<file path="src/rtl/tick_cascade.sv">
// ---------------------------------------------------------------------------
// tick_cascade
//
// Multi-stage tick generator. Stage 0 divides the system clock (gated by
// en) into a periodic one-cycle tick; every further stage divides the tick
// of the stage before it. Each stage has a live divisor and a shadow
// divisor. The shadow is written at any time through div_load. The live
// divisor picks up the shadow value only at that stage's terminal count or
// on sync_clr, so a period is never cut short or stretched.
//
// Ports
//   clk       in   system clock
//   rst_n     in   asynchronous active-low reset
//   en        in   stage-0 count enable
//   sync_clr  in   synchronous phase clear of every stage (highest priority)
//   oneshot   in   1 = halt stage 0 after the first tick of the last stage
//   div_load  in   write div_val into the shadow divisor selected by div_sel
//   div_sel   in   target stage of div_load (out-of-range values ignored)
//   div_val   in   new divisor; 0 is treated as 1
//   ticks     out  one-cycle pulses, bit k belongs to stage k
//   done      out  one-shot completed (sticky until sync_clr / reset)
// ---------------------------------------------------------------------------
module tick_cascade #(
    parameter int CLK_IN_HZ  = 100_000_000,
    parameter int TICK_HZ    = 1_000_000,
    parameter int NUM_STAGES = 3,
    parameter int STAGE_DIV  = 1000,
    parameter int CNT_W      = 32,
    parameter int SEL_W      = (NUM_STAGES > 1) ? $clog2(NUM_STAGES) : 1
) (
    input  logic                  clk,
    input  logic                  rst_n,
    input  logic                  en,
    input  logic                  sync_clr,
    input  logic                  oneshot,
    input  logic                  div_load,
    input  logic [SEL_W-1:0]      div_sel,
    input  logic [CNT_W-1:0]      div_val,
    output logic [NUM_STAGES-1:0] ticks,
    output logic                  done
);

    // Reset divisors, clamped to 1 so a degenerate parameter set still
    // produces a valid (every-event) tick rather than a zero divisor.
    localparam logic [CNT_W-1:0] D0_INIT =
        CNT_W'((CLK_IN_HZ / TICK_HZ < 1) ? 1 : CLK_IN_HZ / TICK_HZ);
    localparam logic [CNT_W-1:0] DK_INIT =
        CNT_W'((STAGE_DIV < 1) ? 1 : STAGE_DIV);

    logic [CNT_W-1:0]      cnt     [NUM_STAGES];
    logic [CNT_W-1:0]      div_act [NUM_STAGES];
    logic [CNT_W-1:0]      div_shd [NUM_STAGES];
    logic [NUM_STAGES-1:0] stage_evt;
    logic [NUM_STAGES-1:0] load_hit;
    logic [CNT_W-1:0]      load_val;
    logic                  halted;

    // A divisor of 0 would never reach terminal count, so it is stored as 1.
    assign load_val = (div_val == '0) ? CNT_W'(1) : div_val;

    // Decode which shadow register a div_load targets. A div_sel beyond the
    // last stage matches no bit, which is how out-of-range writes are dropped.
    always_comb begin
        load_hit = '0;
        for (int k = 0; k < NUM_STAGES; k++) begin
            load_hit[k] = div_load && (div_sel == SEL_W'(k));
        end
    end

    // Count events per stage: stage 0 counts enabled clocks until the
    // one-shot has halted it, later stages count the registered tick of the
    // stage before them, which gives the one-cycle latency per stage.
    always_comb begin
        stage_evt    = '0;
        stage_evt[0] = en && !halted;
        for (int k = 1; k < NUM_STAGES; k++) begin
            stage_evt[k] = ticks[k-1];
        end
    end

    // Main state update. sync_clr wins over everything; a div_load in the
    // same cycle lands in the shadow and is also taken straight into the
    // live divisor so the cleared cascade starts with the new period. In
    // normal operation the live divisor is refreshed only on wrap, using the
    // shadow value as it stood before this cycle's load.
    always_ff @(posedge clk or negedge rst_n) begin
        if (!rst_n) begin
            for (int k = 0; k < NUM_STAGES; k++) begin
                cnt[k]     <= '0;
                div_act[k] <= (k == 0) ? D0_INIT : DK_INIT;
                div_shd[k] <= (k == 0) ? D0_INIT : DK_INIT;
            end
            ticks  <= '0;
            done   <= 1'b0;
            halted <= 1'b0;
        end else if (sync_clr) begin
            for (int k = 0; k < NUM_STAGES; k++) begin
                cnt[k] <= '0;
                if (load_hit[k]) begin
                    div_shd[k] <= load_val;
                    div_act[k] <= load_val;
                end else begin
                    div_act[k] <= div_shd[k];
                end
            end
            ticks  <= '0;
            done   <= 1'b0;
            halted <= 1'b0;
        end else begin
            for (int k = 0; k < NUM_STAGES; k++) begin
                if (load_hit[k]) begin
                    div_shd[k] <= load_val;
                end
                if (stage_evt[k]) begin
                    if (cnt[k] == div_act[k] - CNT_W'(1)) begin
                        cnt[k]     <= '0;
                        ticks[k]   <= 1'b1;
                        div_act[k] <= div_shd[k];
                    end else begin
                        cnt[k]     <= cnt[k] + CNT_W'(1);
                        ticks[k]   <= 1'b0;
                    end
                end else begin
                    ticks[k] <= 1'b0;
                end
            end
            // The last-stage tick seen high arms done and freezes stage 0 on
            // the same edge; both stay set until sync_clr or reset.
            if (oneshot && ticks[NUM_STAGES-1]) begin
                done   <= 1'b1;
                halted <= 1'b1;
            end
        end
    end

endmodule

</file>
<file path="config.mk">
export PLATFORM = asap7
export DESIGN_NAME = tick_cascade
export DESIGN_NICKNAME = d
export VERILOG_FILES = /design/src/rtl/tick_cascade.sv
export SDC_FILE = /design/constraint.sdc
export NUM_CORES = 1
export LEC_CHECK = 0
export BUFFER_PORTS_ARGS = -buffer_cell BUFx2_ASAP7_75t_R
export CORE_MARGIN = 0.5
export CORE_UTILIZATION = 35
export CORNER = TC
export DETAILED_ROUTE_END_ITERATION = 8
export SLEW_MARGIN = 10
export SYNTH_ARGS = -nofsm -noshare
export SYNTH_HDL_FRONTEND = slang
export SYNTH_SLANG_ARGS = --single-unit
</file>
<file path="constraint.sdc">
# times in ps, capacitances in fF
create_clock -name clk -period 423 [get_ports clk]
set_input_delay 126.9 -clock clk [delete_from_list [all_inputs] [get_ports clk]]
set_output_delay 126.9 -clock clk [all_outputs]
set_load 0.5 [all_outputs]
</file>
### Word-level counts from Yosys, hierarchy flattened

Index checks and enable logic that the tools add are counted.

| word-level totals | value |
|---|---|
| register bits after elaboration | 292 |
| word-level logic and storage cells | 67 |
| output and inout port bits | 4 |
| input bits | 40 |

| operators by class | value |
|---|---|
| equal/unequal tests | 5 |
| muxes and demuxes | 27 |
| add/sub/neg operators | 6 |
| reductions and logical operators | 18 |

Operators by type and width:

| kind | count |
|---|---|
| 32-bit 2-to-1 mux | 16 |
| 96-bit 2-to-1 mux | 2 |
| 32-bit by 1-bit adder with 32-bit output, second input constant | 3 |
| 32-bit == test | 3 |
| 32-bit by 1-bit subtractor with 32-bit output, second input constant | 3 |
| 32-bit zero test | 1 |
| 2-bit nonzero test | 7 |
| 1-bit 2-to-1 mux | 8 |
| 2-bit AND reduction | 3 |
| 1-bit logical AND | 5 |
| 3-bit 2-to-1 mux | 1 |
| 2-bit by 1-bit == test with 1-bit output, second input constant | 1 |
| 2-bit == test, second input constant | 1 |
| 2-bit zero test | 1 |
| 1-bit zero test | 1 |

### Longest topological paths before layout

Gate-level depths: netlist (run 1).

| depth | value |
|---|---|
| depth in word-level cells | 5 |
| gate-level depth with buffers | 14 |
| mapped depth without buffers | 9 |

### Worst setup path before layout (run 1)

No wires, ideal clock.

| path | value |
|---|---|
| path kind | register -> register |
| from | reg cnt[33] in the netlist's numbering |
| to | reg cnt[63] in the netlist's numbering |
| library setup time | 18.6 ps |
| path slack | -55.3 ps |
| buffers on the path | 0 |
| data arrival time | 459.7 ps |
| clock period less this slack | 478.3 ps |
| cell stages (with the launch flop) | 10 |
| cell sequence | DFFASRHQNx1 OR4x1 OR4x2 OR4x1 OR5x1 OR3x1 OR3x1 OR3x1 XOR2x2 AND2x4 |

| on the way | value |
|---|---|
| word-level cells in the longest chain between the ends | 4 |

RTL lines:

| what | line | source |
|---|---|---|
| start, declared | 50 | `logic [CNT_W-1:0] cnt [NUM_STAGES];` |
| start signal, assigned by index | 120 | `cnt[k] <= cnt[k] + CNT_W'(1);` |
| 32-bit by 1-bit adder with 32-bit output / 32-bit == test (equally long branches) | 120, 115 |  |
| 32-bit 2-to-1 mux (*) | 115 | `if (cnt[k] == div_act[k] - CNT_W'(1)) begin` |
| 32-bit 2-to-1 mux (*) | 114 | `if (stage_evt[k]) begin` |
| 96-bit 2-to-1 mux (*) | 96 | `end else if (sync_clr) begin` |

Every way passes the cells marked *; elsewhere a longest branch is shown, timed or not. The select of a mux whose other input is x is not followed.
A chain may end at the register's enable or synchronous reset.

### Worst setup path after layout (run 1)

| path | value |
|---|---|
| from | reg div_act[36] in the netlist's numbering |
| to | reg div_act[37] in the netlist's numbering |

| on the way | value |
|---|---|
| word-level cells in the longest chain between the ends | 4 |

RTL lines:

| what | line | source |
|---|---|---|
| start, declared | 51 | `logic [CNT_W-1:0] div_act [NUM_STAGES];` |
| start signal, assigned by index | 90 | `div_act[k] <= (k == 0) ? D0_INIT : DK_INIT;` |
| start signal, assigned by index | 101 | `div_act[k] <= load_val;` |
| start signal, assigned by index | 103 | `div_act[k] <= div_shd[k];` |
| 32-bit by 1-bit subtractor with 32-bit output | 115 |  |
| 32-bit == test | 115 |  |
| 2-bit nonzero test (no line) | n/a |  |
| 2-bit AND reduction (no line) | n/a |  |

No other way between the ends.

==> reports/qor.txt, run 1 <==
Outcome: finished, violations left
Violated checks: negative setup slack
# diodes: 0
Clk buf depth: 3
Total GRT Usage: 9.45%
Sequential fraction of the synthesis area: 41.9%
Worst Path Arrival: 532 ps
FF-to-FF Start: div_act[36]$_DFFE_PN0P_
Area occupied by multi-input gates: 142 µm²
Top FF cell, synth: DFFASRHQNx1
H-tree depth: 1
Cells after Synth: 1,783
Fmax: 2210 MHz
Worst-Skew Late Latency: 92 ps
Worst-path clk slew: 19 ps
Vias per inst: 7.55
Layout Skew: 9.81 ps
DRT iter0 DRCs: 420
Avg Cell Area, Syn: 0.148 µm²
DP HPWL: 4.69 mm
Slew @ Worst Pin: 178 ps
Placed inst area: 305 µm²
Post-synthesis instance area: 264 µm²
Pre-antenna DRT Iters: 4
Vias in the first global route: 17,700
Final std cells w/o fill: 2,618
Vias: 19,800
Final instance area: 323 µm²
Post-layout minimum cycle time: 453 ps
Unrepaired setup endpoints after global routing: yes
Port bufs: 43
Xor and xnor area share after synthesis: 9.05%
Setup_tns: -2451 ps
Die Area: 810 µm²
Starting Density: 35.3%
IO Count: 44
Sequential cell area: 111 µm²
Period utilization: 107%
Final Wtd Congestion: 0.574
Global-route wire length before repair: 9.74 mm
Grt ovf: 0
CP endpoint kind: register
Worst slew margin: 44.3%
Clk sinks: 292
Leak: 251 nW
TritonCTS clock tree: done
Critical path fanouts, max: 19
Synthesis warning total: 1
Rows: 101
DP Cell Count: 2,523
Adder-Cell Fraction of Synth Area: 0.0994%
Fill cell count: 3,577
Yosys reg bits: 292
Core area: 747 µm²
Max-slew violations: 0
CTS root buf: BUFx8
Total power: 0.00201 W
Crit start category: register
Worst hold path class: primary input to asynchronous set/reset pin
Pwr/cell area: 6230 nW/µm²
Max VDD drop: 0.00459 V
Number of max-cap violations: 0
Simple-Gate Fraction of Synth Area: 22.7%
Synth async-reset ratio: 100%
Num CTS Buffers: 19
Netlist cell types: 45
Critical Path RT: 502 ps
Share of cells above drive strength 1: 34.8%
Die Height: 28.5 µm
Largest family of logic cells by synthesized area: simple AND/OR/NAND/NOR gates
Min setup slack post-route: -29.7 ps
Pre-CTS setup slack: -28.9 ps
Reg2Reg Depth: 12
Fin. Hold Viols: 0
R2R setup slack: -30 ps
P&R area growth vs syn: 22.4%
# nets final: 2,393
FF-to-FF End: div_act[37]$_DFFE_PN1P_
Routed WL: 6.47 mm
Width of the die: 28.5 µm
DRC Markers: 0
Setup Crit Path Kind: register to register
CP startpoint: div_act[36]$_DFFE_PN0P_
Routed wire per std cell: 2.47 µm
Compound-Gate Fraction of Synth Area: 20.7%
Largest net degree at the start of global routing: 66
Final setup viols: 158
Post-DRT Antenna Nets: 0
## logic make-up (layout without fill, tap and decap cells)
family          Yosys count  in the layout
compound gates          472            472
xor+xnor                149            149
fa+ha+maj                 2              2
buf+inv                 242            532
flops                   292            292
other cells               1            292
simple gates            625            626
## worst max-delay path by stage
stage	cells past startpoint	end	slack (ps)
final	12	div_act[37]$_DFFE_PN1P_	-30
after global routing	12	div_act[35]$_DFFE_PN1P_	-43
after CTS	12	div_act[17]$_DFFE_PN0P_	-26
after detailed placement	12	div_act[10]$_DFFE_PN0P_	-29
after global placement	11	cnt[17]$_DFFE_PN0P_	-25
after floorplan	9	cnt[63]$_DFFE_PN0P_	-52
## state kept, by name, summed over array words and instances, names as in the netlist
name / count
div_shd: 96
cnt: 96
div_act: 96
ticks: 3
halted: 1
## critical path, cell delays in order, from the launching register on
cell and delay [ps]:
DFFASRHQNx1 72, BUFx3 30, BUFx3 18, XOR2x2 32, XNOR2x2 22, AND4x1 32
AND4x1 33, AND5x1 44, AND5x2 53, BUFx12f 31, NAND2x1 9, OA211x2 35
AO21x1 23
## timing repair
action,4_1_cts,5_1_grt
setup endpoints to repair,180,191
setup buffers,32,18
cloned,15,3
hold buffers,0,0
endpoints found under the hold margin,0,0
pin swaps,43,57
resized for setup,86,33
## cells in the mapped netlist (2+ instances only)
master | count | area share [%]
BUFx4f | 2 | 0.088
OA222x2 | 2 | 0.13
INVx1 | 129 | 2.1
OAI21x1 | 27 | 1.2
AOI211x1 | 37 | 2.5
AND3x1 | 112 | 3.7
OR2x2 | 34 | 1.1
DFFASRHQNx1 | 292 | 42
AND2x4 | 2 | 0.11
AND4x1 | 67 | 2.6
BUFx2 | 87 | 2.4
BUFx6f | 5 | 0.28
OR4x1 | 23 | 0.89
AO31x2 | 2 | 0.18
BUFx3 | 19 | 0.63
XNOR2x2 | 80 | 4.9
MAJx2 | 2 | 0.099
XOR2x2 | 69 | 4.2
AOI22x1 | 3 | 0.17
AOI21x1 | 30 | 1.3
OR5x1 | 13 | 0.57
AO32x1 | 17 | 0.75
OA211x2 | 29 | 1.3
OAI22x1 | 9 | 0.50
OR3x1 | 67 | 2.2
NAND2x1 | 150 | 5.0
NOR2x1 | 54 | 1.8
AND5x1 | 33 | 1.5
NOR3x1 | 5 | 0.30
OA21x2 | 113 | 4.4
AND2x2 | 42 | 1.4
AND5x2 | 4 | 0.44
NAND3x1 | 14 | 0.85
OA22x2 | 2 | 0.11
AOI221x1 | 32 | 2.5
AO221x1 | 3 | 0.17
AO21x1 | 164 | 5.4
## metrics by stage
step | hold slack [ps] | util, %
2_1_floorplan | 56.8 | -
3_3_place_gp | 59.9 | 40.8
3_5_place_dp | 61.0 | 40.8
4_1_cts | 34.2 | 42.8
5_1_grt | 31.9 | 43.3
6_report | 35.9 | 43.3
## power breakdown
| group | switching, W | leakage, nW | internal [W] | total, W |
|---|---|---|---|---|
| registers | 0.0000757 | 50.1 | 0.000737 | 0.000813 |
| logic | 0.000261 | 190 | 0.000293 | 0.000555 |
| clock network | 0.000319 | 11.0 | 0.000325 | 0.000644 |
## cell type report
| cell class | count | area share [%] |
|---|---|---|
| timing repair buffer | 370 | 11.4 |
| clock buffer | 22 | 1.93 |
| clock inverter | 11 | 0.321 |
| multi-input combinational | 1249 | 44.1 |
| tap | 253 | 2.28 |
| tie | 292 | 3.96 |
| sequential | 292 | 34.3 |
| inverter | 129 | 1.75 |
## layer usage
layer | global-route usage [%] | wire length [µm] | up-vias
M3 | 20.0 | 3330 | 1031
M4 | 1.26 | 517 | 101
M2 | 23.5 | 2510 | 11500
M1 | - | - | 7166
M6 | 0 | 0 | 0
M5 | 1.16 | 117 | 0
M7 | 0 | 0 | -
## placed cells by master (no fill, tap or decap), types with 69 or more instances in the layout
master	netlist	layout
XNOR2x2	80	80
OA21x2	113	113
DFFASRHQNx1	292	292
INVx1	129	128
AO21x1	164	163
BUFx3	19	255
TIEHIx1	1	292
AND3x1	112	108
NAND2x1	150	145
XOR2x2	69	69
Power figures use the tool's default switching activity.
==> inputs of run 2 (changes only) <==
Settings changed: CORE_UTILIZATION 35 to 49, PLACE_DENSITY from default to 0.7.
==> run 2 against run 1 <==
  * The run still ends with negative setup slack unresolved
  * Via count increased by 0.22%
  * Clock skew up 1.8 ps
  * Sequential power barely moved
  * Register-to-register slack about the same
  * Clock-buffer cell count increased by 3
  * Sequential cell count stayed put
  * Global-route usage increased by 2.8 points
  * Die area is 28% lower
  * Cell count down 4.4%
  * Power decreased by 2.1%
  * Critical path depth down 2
  * Worst setup slack worse by 0.89 ps
  * Critical endpoint is now div_act[62]$_DFFE_PN0P_
  * Largest cell class unchanged
==> reports/qor.txt, run 2 (synthesis gave the netlist of run 1 again) <==
Vias in the first global route: 17,600
Largest regs: cnt: 96 flops, div_act: 96 flops, div_shd: 96 flops
M4 Routed Length: 614 µm
Critical path fanouts, max: 18
Crit start category: register
Setup_tns: -3609 ps
Share of cells above drive strength 1: 33.6%
Starting Density: 49.6%
Worst Path Arrival: 535 ps
CP endpoint kind: register
Width of the die: 24.2 µm
DRC Markers: 0
Total power: 0.00197 W
CTS root buf: BUFx8
Routed WL: 6.00 mm
H-tree depth: 1
Post-layout minimum cycle time: 454 ps
Pwr/cell area: 6250 nW/µm²
Clk sinks: 292
P_int: 0.00134 W
Port bufs: 43
Grt ovf: 0
Max VDD drop: 0.00304 V
Max-slew violations: 0
Outcome: finished, violations left
Die Height: 24.2 µm
Number of max-cap violations: 0
Clk buf depth: 3
Slew @ Worst Pin: 168 ps
Post-DRT Antenna Nets: 0
Vias per inst: 7.91
Num CTS Buffers: 18
Largest net degree at the start of global routing: 74
Pre-CTS setup slack: -29.5 ps
# diodes: 0
Global-route wire length before repair: 9.30 mm
Core area: 532 µm²
Violated checks: negative setup slack
TritonCTS clock tree: done
Vias: 19,800
Min setup slack post-route: -30.6 ps
M2 Wirelength: 2.20 mm
Unrepaired setup endpoints after global routing: yes
Pre-antenna DRT Iters: 4
Worst-Skew Late Latency: 94 ps
DP HPWL: 4.36 mm
M3 wire length: 3.12 mm
Clock power share: 31.4%
Hold WS: 36.8 ps
Routed wire per std cell: 2.40 µm
Worst hold path class: primary input to asynchronous set/reset pin
Critical Path RT: 504 ps
Final Wtd Congestion: 0.581
IO Count: 44
Setup Crit Path Kind: register to register
Fmax: 2200 MHz
Fin. Hold Viols: 0
DRT iter0 DRCs: 475
Layout Skew: 11.6 ps
Worst slew margin: 47.6%
Most frequent cells in the layout: 292 x DFFASRHQNx1, 292 x TIEHIx1, 242 x BUFx3, 163 x AO21x1, 149 x NAND2x1
P&R area growth vs syn: 19.4%
Rows: 85
Switching share of power: 32.1%
Seq pwr share: 41.3%
Fill cell count: 2,646
Die Area: 586 µm²
Sequential cell area: 111 µm²
Area occupied by multi-input gates: 141 µm²
Net switching power figure: 0.000632 W
Final instance area: 315 µm²
Placed inst area: 302 µm²
Final setup viols: 189
# nets final: 2,362
Comb pwr share: 27.3%
Total GRT Usage: 12.2%
Period utilization: 107%
Top Metal Used: M5
Worst-path clk slew: 19 ps
Leak: 242 nW
-- run 2: cell count changes in the layout (fill, tap and decap cells not counted), sizes merged --
cell	change
NAND2	+1
NOR2	-1
AND5	+1
INV	-4
BUF	-28
-- run 2: worst max-delay path: stages, from the launching register on --
cell and delay, ps:
DFFASRHQNx1 74, AND5x2 54, AND4x2 48, AND5x1 45
XNOR2x2 27, AND4x1 33, AND5x2 52, BUFx6f 33
NAND2x1 11, OA211x2 36, AO21x1 23
-- run 2: worst paths after layout --
path                                         startpoint  slack [ps]  depth (start not counted)                       to
worst min register to register    div_shd[81]$_DFF_PN0_          57                          1  div_act[81]$_DFFE_PN0P_
worst max register to register  div_act[35]$_DFFE_PN1P_         -31                         10  div_act[62]$_DFFE_PN0P_
worst max-delay path            div_act[35]$_DFFE_PN1P_         -31                         10  div_act[62]$_DFFE_PN0P_
max in group asynchronous                         rst_n         250                          2   div_act[9]$_DFFE_PN1P_
worst min-delay path                              rst_n          37                          1      cnt[93]$_DFFE_PN0P_
min in group clk                  div_shd[81]$_DFF_PN0_          57                          1  div_act[81]$_DFFE_PN0P_
-- run 2: what timing repair did --
action	CTS	global route
setup buffers	16	6
gates cloned	10	2
resized for setup	61	14
pin swaps	59	31
hold buffers	0	0
endpoints found under the hold margin	0	0
endpoints found under the setup margin	187	190
-- run 2: power by group through the flow --
stage / logic [W] / clock network, W / registers, W
after global placement: 0.000516 / 0 / 0.000826
after floorplan: 0.000374 / 0 / 0.000831
after global routing: 0.000560 / 0.000647 / 0.000818
after CTS: 0.000531 / 0.000621 / 0.000813
final: 0.000538 / 0.000619 / 0.000813
after detailed placement: 0.000523 / 0 / 0.000827
-- run 2: stage by stage --
| stage | utilization, % | cells |
|---|---|---|
| 2_1_floorplan | - | 2074 |
| 5_1_grt | 59.3 | 2504 |
| 6_report | 59.3 | 2504 |
| 3_5_place_dp | 56.8 | 2438 |
| 3_3_place_gp | 56.8 | 2438 |
| 4_1_cts | 59.0 | 2496 |
-- run 2: final cells by class --
| class | count | area share (%) |
|---|---|---|
| clock buffer | 25 | 2.01 |
| tap | 170 | 1.57 |
| inverter | 129 | 1.80 |
| clock inverter | 7 | 0.194 |
| multi-input combinational | 1250 | 44.8 |
| timing repair buffer | 339 | 10.5 |
| tie | 292 | 4.05 |
| sequential | 292 | 35.1 |
-- run 2: per-layer routing --
layer,vias to the layer above,global-route usage (%)
M4,76,1.66
M6,0,0
M3,1267,26.1
M5,0,1.05
M7,-,0
M2,11400,30.6
M1,7108,-
